### src/rtl/dct_8x8_sequencer.sv
// rtl/dct_8x8_sequencer.sv - runs a 1-D DCT engine 16 times (8 rows, 8 columns) for one 8x8 block
// Optional watchdog on the RUN state enabled by defining DCT_SEQ_WATCHDOG_EN.
module dct_8x8_sequencer #(
   parameter int RESET_CYCLES   = 3,
   parameter int TIMEOUT_CYCLES = 255
) (
   input  logic       clock,
   input  logic       nreset,
   input  logic       start,
   output logic       busy,
   output logic       block_done,
   output logic       pass,
   output logic [2:0] line,
   output logic       dct_nreset,
   input  logic       dct_done,
   input  logic [2:0] dct_fetch_addr,
   input  logic [2:0] dct_result_addr,
   input  logic       dct_result_wren,
   output logic [5:0] src_raddr,
   output logic [5:0] dst_waddr,
   output logic       dst_wren,
   output logic       error
);

   localparam logic [1:0] LP_IDLE = 2'd0;
   localparam logic [1:0] LP_HOLD = 2'd1;
   localparam logic [1:0] LP_RUN  = 2'd2;
   localparam logic [1:0] LP_NEXT = 2'd3;

   localparam logic [7:0] LP_HOLD_LAST = 8'(RESET_CYCLES - 1);

   logic [1:0] r_state;
   logic       r_pass;
   logic [2:0] r_line;
   logic [7:0] r_hold_cnt;
   logic       r_run_first;
   logic       r_block_done;
   logic       w_in_run;

`ifdef DCT_SEQ_WATCHDOG_EN
   localparam int LP_WDOG_W = (TIMEOUT_CYCLES > 255) ? $clog2(TIMEOUT_CYCLES + 1) : 8;
   localparam logic [LP_WDOG_W-1:0] LP_TO_LAST = LP_WDOG_W'(TIMEOUT_CYCLES - 1);

   logic [LP_WDOG_W-1:0] r_wdog;
   logic                 r_error;
`endif

   assign w_in_run = (r_state == LP_RUN);

   always_ff @(posedge clock or negedge nreset) begin
      if (!nreset) begin
         r_state      <= LP_IDLE;
         r_pass       <= 1'b0;
         r_line       <= 3'd0;
         r_hold_cnt   <= 8'd0;
         r_run_first  <= 1'b0;
         r_block_done <= 1'b0;
`ifdef DCT_SEQ_WATCHDOG_EN
         r_wdog       <= '0;
         r_error      <= 1'b0;
`endif
      end else begin
         r_block_done <= 1'b0;
         case (r_state)
            LP_IDLE: begin
               if (start) begin
                  r_pass     <= 1'b0;
                  r_line     <= 3'd0;
                  r_hold_cnt <= 8'd0;
                  r_state    <= LP_HOLD;
`ifdef DCT_SEQ_WATCHDOG_EN
                  r_error    <= 1'b0;
`endif
               end
            end
            LP_HOLD: begin
               if (r_hold_cnt == LP_HOLD_LAST) begin
                  r_hold_cnt  <= 8'd0;
                  r_run_first <= 1'b1;
                  r_state     <= LP_RUN;
`ifdef DCT_SEQ_WATCHDOG_EN
                  r_wdog      <= '0;
`endif
               end else begin
                  r_hold_cnt <= r_hold_cnt + 8'd1;
               end
            end
            LP_RUN: begin
               r_run_first <= 1'b0;
               // The engine may still present a stale done on its first released cycle.
               if (!r_run_first && dct_done) begin
                  r_state <= LP_NEXT;
`ifdef DCT_SEQ_WATCHDOG_EN
               end else if (r_wdog == LP_TO_LAST) begin
                  r_error <= 1'b1;
                  r_pass  <= 1'b0;
                  r_line  <= 3'd0;
                  r_state <= LP_IDLE;
               end else begin
                  r_wdog <= r_wdog + 1'b1;
`endif
               end
            end
            LP_NEXT: begin
               if (r_line != 3'd7) begin
                  r_line  <= r_line + 3'd1;
                  r_state <= LP_HOLD;
               end else if (!r_pass) begin
                  r_pass  <= 1'b1;
                  r_line  <= 3'd0;
                  r_state <= LP_HOLD;
               end else begin
                  r_block_done <= 1'b1;
                  r_pass       <= 1'b0;
                  r_line       <= 3'd0;
                  r_state      <= LP_IDLE;
               end
            end
            default: r_state <= LP_IDLE;
         endcase
      end
   end

   assign busy       = (r_state != LP_IDLE);
   assign block_done = r_block_done;
   assign pass       = r_pass;
   assign line       = r_line;
   assign dct_nreset = w_in_run;

   // Transposed store: results of line L land in column L, so pass 1 output is row-major.
   assign src_raddr = {r_line, dct_fetch_addr};
   assign dst_waddr = {dct_result_addr, r_line};
   assign dst_wren  = dct_result_wren & w_in_run;

`ifdef DCT_SEQ_WATCHDOG_EN
   assign error = r_error;
`else
   // Only a nonsensical timeout setting could make this nonzero.
   assign error = (TIMEOUT_CYCLES < 1);
`endif

endmodule

### config.mk
export PLATFORM = ihp-sg13g2
export DESIGN_NAME = dct_8x8_sequencer
export DESIGN_NICKNAME = d
export VERILOG_FILES = /design/src/rtl/dct_8x8_sequencer.sv
export SDC_FILE = /design/constraint.sdc
export NUM_CORES = 1
export LEC_CHECK = 0
export ABC_AREA = 1
export BUFFER_PORTS_ARGS = -buffer_cell sg13g2_buf_1
export CORE_AREA = 18 18 81 84
export DETAILED_ROUTE_END_ITERATION = 8
export DIE_AREA = 0 0 99 102
export PLACE_DENSITY = 0.7
export SLEW_MARGIN = 25
export SYNTH_ARGS = -nofsm -noshare
export SYNTH_HDL_FRONTEND = slang
export SYNTH_SLANG_ARGS = --single-unit
export TNS_END_PERCENT = 20
### constraint.sdc
create_clock -name clock -period 1.1 [get_ports clock]
set_input_delay 0.22 -clock clock [delete_from_list [all_inputs] [get_ports clock]]
set_output_delay 0.22 -clock clock [all_outputs]
set_load 0.01 [all_outputs]
==> flow_summary_export.csv, run 1 <==
group,metric,value,unit
outcome,outcome,"complete, no violations",
global_routing,groute.usage.overall,3.95,%
yosys,ys_warn_count,1,
cts,cts_setup_buffers,0,
critical_path,critPathCaptureType,"output port",
cells_and_area,diodes,0,
routing,first_pass_iters,4,
timing,fin_skew,0.00391,ns
routing,dr_total_vias,677,
floorplanning,start_util,38.5,%
place,dp_hpwl,2.04,mm
critical_path,max_stage_delay,0.23,ns
critical_path,crit_buf_inv,3,
critical_path,slowest_stage,"dfrbpq_1",
routing,vias_per_cell,5.46,
timing,hold_ws,0.318,ns
yosys,netlist_area,1540,sq um
cells_and_area,drive_above_1_share,8.87,%
timing,final.min_clock_period,0.984,ns
critical_path,crit_family,"flip-flops",
yosys,syn-num-nets,123,
timing,finalSetupTns,0,ns
cts,insertion_delay,0.18,ns
critical_path,cp-start-kind,"register",
pwr,ir_drop,7.54,mV
global_routing,grt_max_degree,9,
timing,tightestPinTransition,0.226,ns
cts,cts_tree,"done",
cts,ctsLongestPathBuffers,2,
global_routing,grt_pass1_vias,712,
cts,htreeDepth,2,
timing,drv_fanout,0,
cts,path_clk_slew,0.04,ns
place,routabilityCongestion,0.451,
cells_and_area,nNetsFinal,137,
timing,hold_viol_final,0,
floorplanning,top_level_ports,32,
floorplanning,die_y,102,um
routing,drc_errors,0,
yosys,postSynthCellCount,112,
critical_path,critical_path_class,"reg2out",
critical_path,required,0.88,ns
floorplanning,die_w,99,um
critical_path,crit_fanout,5,
routing,first_iter_violations,29,
yosys,yosysSeqAreaShare,50.8,%
timing,rsz0062_at_grt,"no",
job,maxCapViolations,0,
timing,slew_headroom,91.0,%
worst_hold_path,hold_path_class,"reg2reg",
cts,cts_made_buffers,5,
global_routing,antenna_found_initial,0,
floorplanning,tapCellCount,0,
timing,period_share,89.4,%
floorplanning,dieArea,10100,sq um
place,io_buffers,18,
pwr,power_density,1150,nW/um^2
floorplanning,rows,17,
floorplanning,core,4010,sq um
cts,cts_hold_buf,0,
yosys,ys_ff_latch,16,
global_routing,overflow,0,
timing,finalSetupViolCount,0,
global_routing,grt_pass1_wl,4.25,mm
routing,ant_nets,0,
cts,ctsResizeCount,0,
cts,clock_sinks,16,
yosys,syn_area_per_cell,13.8,sq um
timing,timing.fmax,1020,MHz
cells_and_area,area_growth_syn_to_layout,6.23,%
cts,clock-root-buffer,"buf_2",
pwr,power.static_leakage,155,nW
yosys,ys_types,19,
routing,wirelength,2.45,mm
routing,wl_per_cell,19.8,um
critical_path,cp_cell_sequence,"inv_2 -> nor2_1 -> inv_1 -> nor2b_1 -> buf_1",
critical_path,arrival,0.76,ns
timing,finalMaxSlewViolations,0,
## cells in the final DEF (no fill, tap or decap), drive strengths merged
master / netlist / routed
nand3: 6 / 6
inv: 18 / 18
o21ai: 4 / 4
buf: 13 / 25
nor2: 19 / 19
a21oi: 9 / 9
nor3: 5 / 5
nand4: 3 / 3
dfrbpq: 16 / 16
tielo: 1 / 1
nor2b: 2 / 2
nor4: 1 / 1
a21o: 2 / 2
nand2: 13 / 13
## cell families after synthesis
family	share of synthesized area, %
simple gates	26.4
flops	50.8
buf+inv	12.7
other cells	0.470
compound gates	9.64
## flip-flops by register name (all words and copies together), names as in the netlist
signal       count
block_done       1
line             3
pass             1
r_hold_cnt       8
r_run_first      1
r_state          2
## path summary, 6_finish.rpt
path / to / slack [ns] / cells past startpoint / from
min: r_run_first$_DFFE_PN0P_ / 0.32 / 1 / r_run_first$_DFFE_PN0P_
max reg2reg: r_hold_cnt[1]$_DFFE_PN0P_ / 0.17 / 6 / r_state[0]$_DFFE_PN0P_
max: dst_wren / 0.12 / 5 / r_state[1]$_DFFE_PN0P_
min reg2reg: r_run_first$_DFFE_PN0P_ / 0.32 / 1 / r_run_first$_DFFE_PN0P_
max in group asynchronous: pass$_DFFE_PN0P_ / 0.61 / 2 / nreset
min in group asynchronous: r_hold_cnt[3]$_DFFE_PN0P_ / 0.46 / 2 / nreset
## synth_stat cells (all sizes together)
| master | n | share of area (%) |
|---|---|---|
| a21o | 2 | 1.6 |
| a21oi | 9 | 5.6 |
| buf | 13 | 6.1 |
| dfrbpq | 16 | 51 |
| inv | 18 | 6.6 |
| nand2 | 13 | 6.3 |
| nand3 | 6 | 3.5 |
| nand4 | 3 | 2.1 |
| nor2 | 19 | 9.2 |
| nor2b | 2 | 1.2 |
| nor3 | 5 | 3.4 |
| nor4 | 1 | 0.71 |
| o21ai | 4 | 2.4 |
| tielo | 1 | 0.47 |
## power by group
| part | switching, mW | total, mW | internal, mW |
|---|---|---|---|
| logic | 0.301 | 0.492 | 0.190 |
| registers | 0.118 | 1.20 | 1.08 |
| clock network | 0.115 | 0.204 | 0.0895 |
| total | 0.534 | 1.89 | 1.36 |
## layer usage
layer / vias up / GRT usage [%] / share of wire [%] / wire [um]
Metal5: - / 0 / 0 / 0
Metal1: 383 / - / - / -
Metal3: 6 / 6.32 / 46 / 1140
Metal4: 0 / 0 / 1.7 / 42
Metal2: 288 / 9.83 / 52 / 1270
## stage by stage
stage / power, mW / instance area, sq um / utilization [%] / setup slack, ns / std cells
finish: 1.89 / 1640 / 40.9 / 0.116 / 124
floorplan: 1.56 / 1540 / - / 0.324 / 112
global placement: 1.68 / 1590 / 39.8 / 0.131 / 119
CTS: 1.90 / 1640 / 40.9 / 0.0916 / 124
global route: 2.03 / 1640 / 40.9 / 0.0107 / 124
detailed placement: 1.70 / 1590 / 39.8 / 0.177 / 119
## cell type report
| type | count | area [sq um] |
|---|---|---|
| clock buffers | 5 | 45.4 |
| fillers | 247 | 2370 |
| inverters | 18 | 102 |
| multi-input cells | 64 | 557 |
| flip-flops and latches | 16 | 784 |
| tie cells | 1 | 7.26 |
| repair buffers | 20 | 145 |
Power figures use the tool's default switching activity.
==> run 2, diff against run 1 <==
--- a/config.mk
+++ b/config.mk
@@ -5,12 +5,11 @@
 export SDC_FILE = /design/constraint.sdc
 export NUM_CORES = 1
 export LEC_CHECK = 0
-export ABC_AREA = 1
 export BUFFER_PORTS_ARGS = -buffer_cell sg13g2_buf_1
 export CORE_AREA = 18 18 81 84
 export DETAILED_ROUTE_END_ITERATION = 8
 export DIE_AREA = 0 0 99 102
-export PLACE_DENSITY = 0.7
+export PLACE_DENSITY = 0.73
 export SLEW_MARGIN = 25
 export SYNTH_ARGS = -nofsm -noshare
 export SYNTH_HDL_FRONTEND = slang
==> run 2 against run 1 <==
Compared with the run above: worst hold slack worse by 0.056 ns; fmax down 0.92%; register-to-register slack worse by 0.03 ns; global-route usage up 0.41 points; sequential power down 12%; first-iteration DRC count rose to 4.9 times the previous value; critical path type unchanged.
==> flow_summary_export.csv, run 2 <==
group,metric,value,unit
outcome,outcome,"complete, no violations",
yosys,ys_warn_count,1,
global_routing,metal3_usage,6.21,%
timing,final.min_clock_period,0.993,ns
timing,finalSetupViolCount,0,
cts,cts_setup_buffers,0,
cells_and_area,layout_commonest_cell,"buf_1",
global_routing,grtUsagemetal4,0.0470,%
timing,finalSetupTns,0,ns
critical_path,cp_cell_sequence,"buf_1 -> or2_1 -> buf_1",
timing,hold_ws,0.262,ns
critical_path,arrival,0.77,ns
critical_path,cp-start-kind,"register",
routing,ant_nets,0,
routing,vias_per_cell,6.22,
place,routabilityCongestion,0.452,
yosys,ys_types,22,
global_routing,grt_max_degree,9,
yosys,synth_top_area_share,47.4,%
routing,dr_total_vias,778,
cts,ctsLongestPathBuffers,2,
cts,cts_tree,"done",
routing,first_pass_iters,4,
floorplanning,start_util,41.2,%
timing,timing.fmax,1010,MHz
floorplanning,dieArea,10100,sq um
cells_and_area,largest_reg_flops,8,
global_routing,grt_pass1_vias,761,
timing,drv_fanout,0,
cells_and_area,area_growth_syn_to_layout,6.04,%
cts,insertion_delay,0.19,ns
critical_path,slowest_stage,"dfrbpq_2",
pwr,power.static_leakage,147,nW
cells_and_area,largest_register,"r_hold_cnt",
place,pre_cts_slack,0.155,ns
floorplanning,rows,17,
job,maxCapViolations,0,
floorplanning,tapCellCount,0,
yosys,synth.area.top_cells,"dfrbpq_1 47%, buf_1 7.0%, nand3_1 6.0%",
critical_path,required,0.88,ns
global_routing,grt_pass1_wl,4.69,mm
global_routing,grtUsagemetal2,11.8,%
critical_path,crit_fanout,8,
cells_and_area,nNetsFinal,138,
cts,cts_made_buffers,5,
cells_and_area,drive_above_1_share,5.60,%
cells_and_area,fin_util,43.7,%
yosys,postSynthCellCount,111,
timing,setup_ws,0.107,ns
yosys,synthFlopType,"dfrbpq_1",
global_routing,antenna_found_initial,0,
routing,wl_per_cell,23.4,um
routing,drc_errors,0,
cts,ctsResizeCount,0,
place,io_buffers,18,
critical_path,critical_path_class,"reg2out",
yosys,yosys-top-cells-count,"16 x buf_1, 16 x dfrbpq_1, 12 x nand2_1",
worst_hold_path,hold_path_class,"in2async",
place,dp.cells,120,
floorplanning,core,4010,sq um
global_routing,overflow,0,
cells_and_area,diodes,0,
critical_path,max_stage_delay,0.23,ns
yosys,syn_area_per_cell,14.9,sq um
routing,wirelength,2.93,mm
cells_and_area,stdcell_count,125,
floorplanning,top_level_ports,32,
yosys,syn-num-nets,122,
pwr,power_density,981,nW/um^2
yosys,netlist_area,1650,sq um
timing,fin_skew,0.00435,ns
floorplanning,die_w,99,um
yosys,yosysSeqAreaShare,47.4,%
timing,rsz0062_at_grt,"no",
critical_path,critPathCaptureType,"output port",
critical_path,crit_top_cell,"buf_1",
global_routing,grt-busiest-layer,"Metal2",
yosys,ys_ff_latch,16,
pwr,ir_drop,6.80,mV
timing,slew_headroom,91.6,%
timing,hold_viol_final,0,
cts,clock-root-buffer,"buf_2",
routing,first_iter_violations,142,
timing,finalMaxSlewViolations,0,
cts,htreeDepth,2,
place,dp_hpwl,2.27,mm
cts,clock_sinks,16,
cts,path_clk_slew,0.05,ns
cells_and_area,layout_common_cells,"26 x buf_1, 15 x dfrbpq_1, 12 x nand2_1",
timing,tightestPinTransition,0.210,ns
timing,period_share,90.3,%
floorplanning,die_y,102,um
cts,cts_hold_buf,0,
global_routing,groute.usage.overall,4.36,%
yosys,synth_top_area_cell,"dfrbpq_1",
## run 2: report_power, final
part	internal, mW	total [mW]	switching, mW
logic	0.188	0.452	0.264
clock network	0.0897	0.213	0.124
registers	0.957	1.05	0.0980
## run 2: cell type report
class	count	area, sq um
clock buffers	5	45.4
repair buffers	26	189
multi-input cells	72	699
inverters	5	27.2
fillers	252	2260
flip-flops and latches	16	786
tie cells	1	7.26
## run 2: path summary, 6_finish.rpt
path | startpoint | cells after the start | to | slack (ns)
max | r_state[1]$_DFFE_PN0P_ | 3 | busy | 0.11
min reg2reg | r_run_first$_DFFE_PN0P_ | 2 | r_run_first$_DFFE_PN0P_ | 0.31
max in group asynchronous | nreset | 2 | r_hold_cnt[2]$_DFFE_PN0P_ | 0.56
min | nreset | 1 | r_hold_cnt[1]$_DFFE_PN0P_ | 0.26
min in group clock | r_run_first$_DFFE_PN0P_ | 2 | r_run_first$_DFFE_PN0P_ | 0.31
max reg2reg | r_hold_cnt[1]$_DFFE_PN0P_ | 4 | r_hold_cnt[6]$_DFFE_PN0P_ | 0.14
## run 2: metal layers
layer / up-vias / share of wire (%) / wire [um]
Metal1: 403 / - / -
Metal2: 357 / 55 / 1620
Metal3: 18 / 43 / 1270
Metal4: 0 / 1.5 / 43
Metal5: - / 0 / 0
## run 2: cell families after synthesis
kind of cell           after synthesis  share of synthesized area (%)
other                                1                          0.439
flip-flops                          16                           47.4
XOR/XNOR                             1                          0.878
AO/OA/AOI/OAI                       20                           11.4
multiplexers                         4                           4.39
buffers and inverters               22                           10.1
AND/OR/NAND/NOR                     47                           25.4
## run 2: per-stage QoR
stage / power, mW / cell area [sq um]
CTS: 1.72 / 1750
floorplan: 1.40 / 1650
global route: 1.82 / 1750
global placement: 1.50 / 1700
finish: 1.72 / 1750
detailed placement: 1.51 / 1700
## run 2: critical path, delay by kind of cell, from the launching register on
| family | cells | cell delay [ns] |
|---|---|---|
| buffers and inverters | 2 | 0.25 |
| DFF | 1 | 0.23 |
| and+or+nand+nor | 1 | 0.11 |
==> run 3, diff against run 2 <==
--- a/config.mk
+++ b/config.mk
@@ -9,7 +9,7 @@
 export CORE_AREA = 18 18 81 84
 export DETAILED_ROUTE_END_ITERATION = 8
 export DIE_AREA = 0 0 99 102
-export PLACE_DENSITY = 0.73
+export PLACE_DENSITY = 0.76
 export SLEW_MARGIN = 25
 export SYNTH_ARGS = -nofsm -noshare
 export SYNTH_HDL_FRONTEND = slang
==> constraint.sdc (replaced) <==
create_clock -name clock -period 0.88 [get_ports clock]
set_input_delay 0.176 -clock clock [delete_from_list [all_inputs] [get_ports clock]]
set_output_delay 0.176 -clock clock [all_outputs]
set_load 0.01 [all_outputs]
==> run 3 against run 2 <==
Compared with the run above: final cell count up 16%; critical path type is now reg2reg; sequential share of layout area down 4.2 points; sequential power up 24%; global-route usage is 0.42 points higher; largest cell class unchanged; largest power group unchanged; flip-flop and latch count did not move; worst hold slack worse by 0.024 ns; critical path depth increased by 1; clock power increased by 30%; combinational power rose by 66%.
==> flow_summary_export.csv, run 3 (synthesis results as in run 2) <==
group,metric,value,unit
outcome,outcome,"complete, no violations",
pwr,ir_drop,10.4,mV
global_routing,groute.usage.overall,4.78,%
cells_and_area,layout_common_cells,"36 x buf_1, 13 x buf_2, 11 x nand3_1, 11 x o21ai_1, 11 x dfrbpq_1",
timing,finalSetupTns,0,ns
timing,period_share,99.4,%
cells_and_area,fin_util,48.6,%
cells_and_area,nNetsFinal,158,
routing,drc_errors,0,
cells_and_area,largest_register,"r_hold_cnt",
place,dp_hpwl,2.34,mm
floorplanning,top_level_ports,32,
cells_and_area,ff_latch_area,793,sq um
routing,wirelength,3.18,mm
pwr,power_density,1190,nW/um^2
cts,htreeDepth,2,
timing,hold_ws,0.238,ns
global_routing,grt_pass1_vias,834,
global_routing,grt_pass1_wl,5.22,mm
routing,vias_per_cell,5.58,
global_routing,grt_max_degree,9,
timing,timing.fmax,1140,MHz
cts,cts_tree,"done",
timing,fin_skew,0.00268,ns
cells_and_area,largest_reg_flops,8,
routing,ant_nets,0,
timing,rsz0062_at_grt,"yes",
cts,ctsLongestPathBuffers,2,
critical_path,r2r-end,"r_hold_cnt[6]$_DFFE_PN0P_",
timing,drv_fanout,0,
pwr,internal_power,1.66,mW
pwr,p_sw,660,uW
routing,wl_per_cell,21.9,um
critical_path,arrival,0.95,ns
place,dp.cells,131,
place,routabilityCongestion,0.458,
critical_path,slowest_stage,"dfrbpq_2",
routing,first_pass_iters,3,
critical_path,critical_path_class,"reg2reg",
critical_path,crit_top_cell,"nand3_1",
critical_path,r2r_cells,4,
critical_path,crit_buf_inv,0,
global_routing,antenna_found_initial,0,
cts,path_clk_slew,0.05,ns
timing,hold_viol_final,0,
cts,clock_sinks,16,
floorplanning,core,4010,sq um
pwr,switching_share,28.4,%
timing,final.min_clock_period,0.875,ns
critical_path,rr_startpoint,"r_hold_cnt[1]$_DFFE_PN0P_",
critical_path,cp_cell_sequence,"and4_1 -> nand3_1 -> or3_1 -> nand3_1",
cells_and_area,n_fill_cell,245,
critical_path,critPathCaptureType,"register",
cts,insertion_delay,0.19,ns
cells_and_area,area_growth_syn_to_layout,18.0,%
timing,slew_headroom,94.4,%
floorplanning,dieArea,10100,sq um
cts,cts_made_buffers,5,
floorplanning,die_y,102,um
cells_and_area,drive_above_1_share,18.6,%
job,maxCapViolations,0,
pwr,p_seq_share,55.9,%
timing,tightestPinTransition,0.141,ns
critical_path,reg2reg_slack,0.005,ns
pwr,power.static_leakage,136,nW
critical_path,crit_fanout,5,
timing,finalMaxSlewViolations,0,
cells_and_area,layout_commonest_cell,"buf_1",
critical_path,crit_family,"simple AND/OR/NAND/NOR gates",
critical_path,max_stage_delay,0.21,ns
cts,clock-root-buffer,"buf_2",
global_routing,overflow,0,
cells_and_area,stdcell_count,145,
place,io_buffers,18,
cts,cts_hold_buf,0,
floorplanning,tapCellCount,0,
floorplanning,start_util,41.2,%
pwr,combPwrFrac,32.2,%
cells_and_area,diodes,0,
routing,first_iter_violations,93,
timing,finalSetupViolCount,0,
critical_path,required,0.95,ns
floorplanning,die_w,99,um
worst_hold_path,hold_path_class,"in2async",
routing,dr_total_vias,809,
pwr,clkPwrFrac,11.9,%
floorplanning,rows,17,
cells_and_area,multi_input_area,713,sq um
critical_path,cp-start-kind,"register",
-- run 3: cell type report --
cell class,count,share of cell area [%]
clock buffer,5,2.33
sequential,16,40.7
tie,1,0.372
multi-input combinational,72,36.6
timing repair buffer,46,18.6
inverter,5,1.49
-- run 3: how the worst max path moves through the flow --
| stage | from | slack, ns | endpoint | cells after the start |
|---|---|---|---|---|
| after floorplan | r_hold_cnt[2]$_DFFE_PN0P_ | 0.03 | r_hold_cnt[6]$_DFFE_PN0P_ | 4 |
| after global placement | r_hold_cnt[1]$_DFFE_PN0P_ | 0.03 | r_hold_cnt[6]$_DFFE_PN0P_ | 4 |
| after detailed placement | r_hold_cnt[1]$_DFFE_PN0P_ | 0.000006 | r_hold_cnt[6]$_DFFE_PN0P_ | 4 |
| after CTS | r_state[0]$_DFFE_PN0P_ | 0.002 | busy | 3 |
| after global routing | r_hold_cnt[1]$_DFFE_PN0P_ | -0.06 | r_hold_cnt[6]$_DFFE_PN0P_ | 5 |
| final | r_hold_cnt[1]$_DFFE_PN0P_ | 0.005 | r_hold_cnt[6]$_DFFE_PN0P_ | 4 |
-- run 3: metal layers --
| layer | GRT usage (%) | wire (um) |
|---|---|---|
| Metal3 | 7.32 | 1360 |
| Metal2 | 11.9 | 1720 |
| Metal5 | 0 | 0 |
| Metal4 | 0.329 | 93 |
-- run 3: power groups by stage --
stage / registers (mW) / logic, mW / clock network (mW)
CTS: 1.29 / 0.712 / 0.280
floorplan: 1.29 / 0.458 / 0
finish: 1.30 / 0.749 / 0.276
detailed placement: 1.30 / 0.647 / 0
global placement: 1.29 / 0.627 / 0
global route: 1.31 / 0.851 / 0.309
-- run 3: stage by stage --
step           instance area, sq um  setup WS, ns  power, mW
2_1_floorplan                  1650        0.0319       1.75
3_3_place_gp                   1790        0.0260       1.92
3_5_place_dp                   1790    0.00000583       1.95
4_1_cts                        1890       0.00182       2.28
5_1_grt                        1950       -0.0575       2.47
6_report                       1950       0.00517       2.33
-- run 3: timing repair --
| item | CTS | global route |
|---|---|---|
| setup endpoints to repair | 7 | 18 |
| pin swaps | 2 | 7 |
| setup buffers | 5 | 4 |
| gates cloned | 0 | 0 |
| gates resized for setup | 10 | 11 |
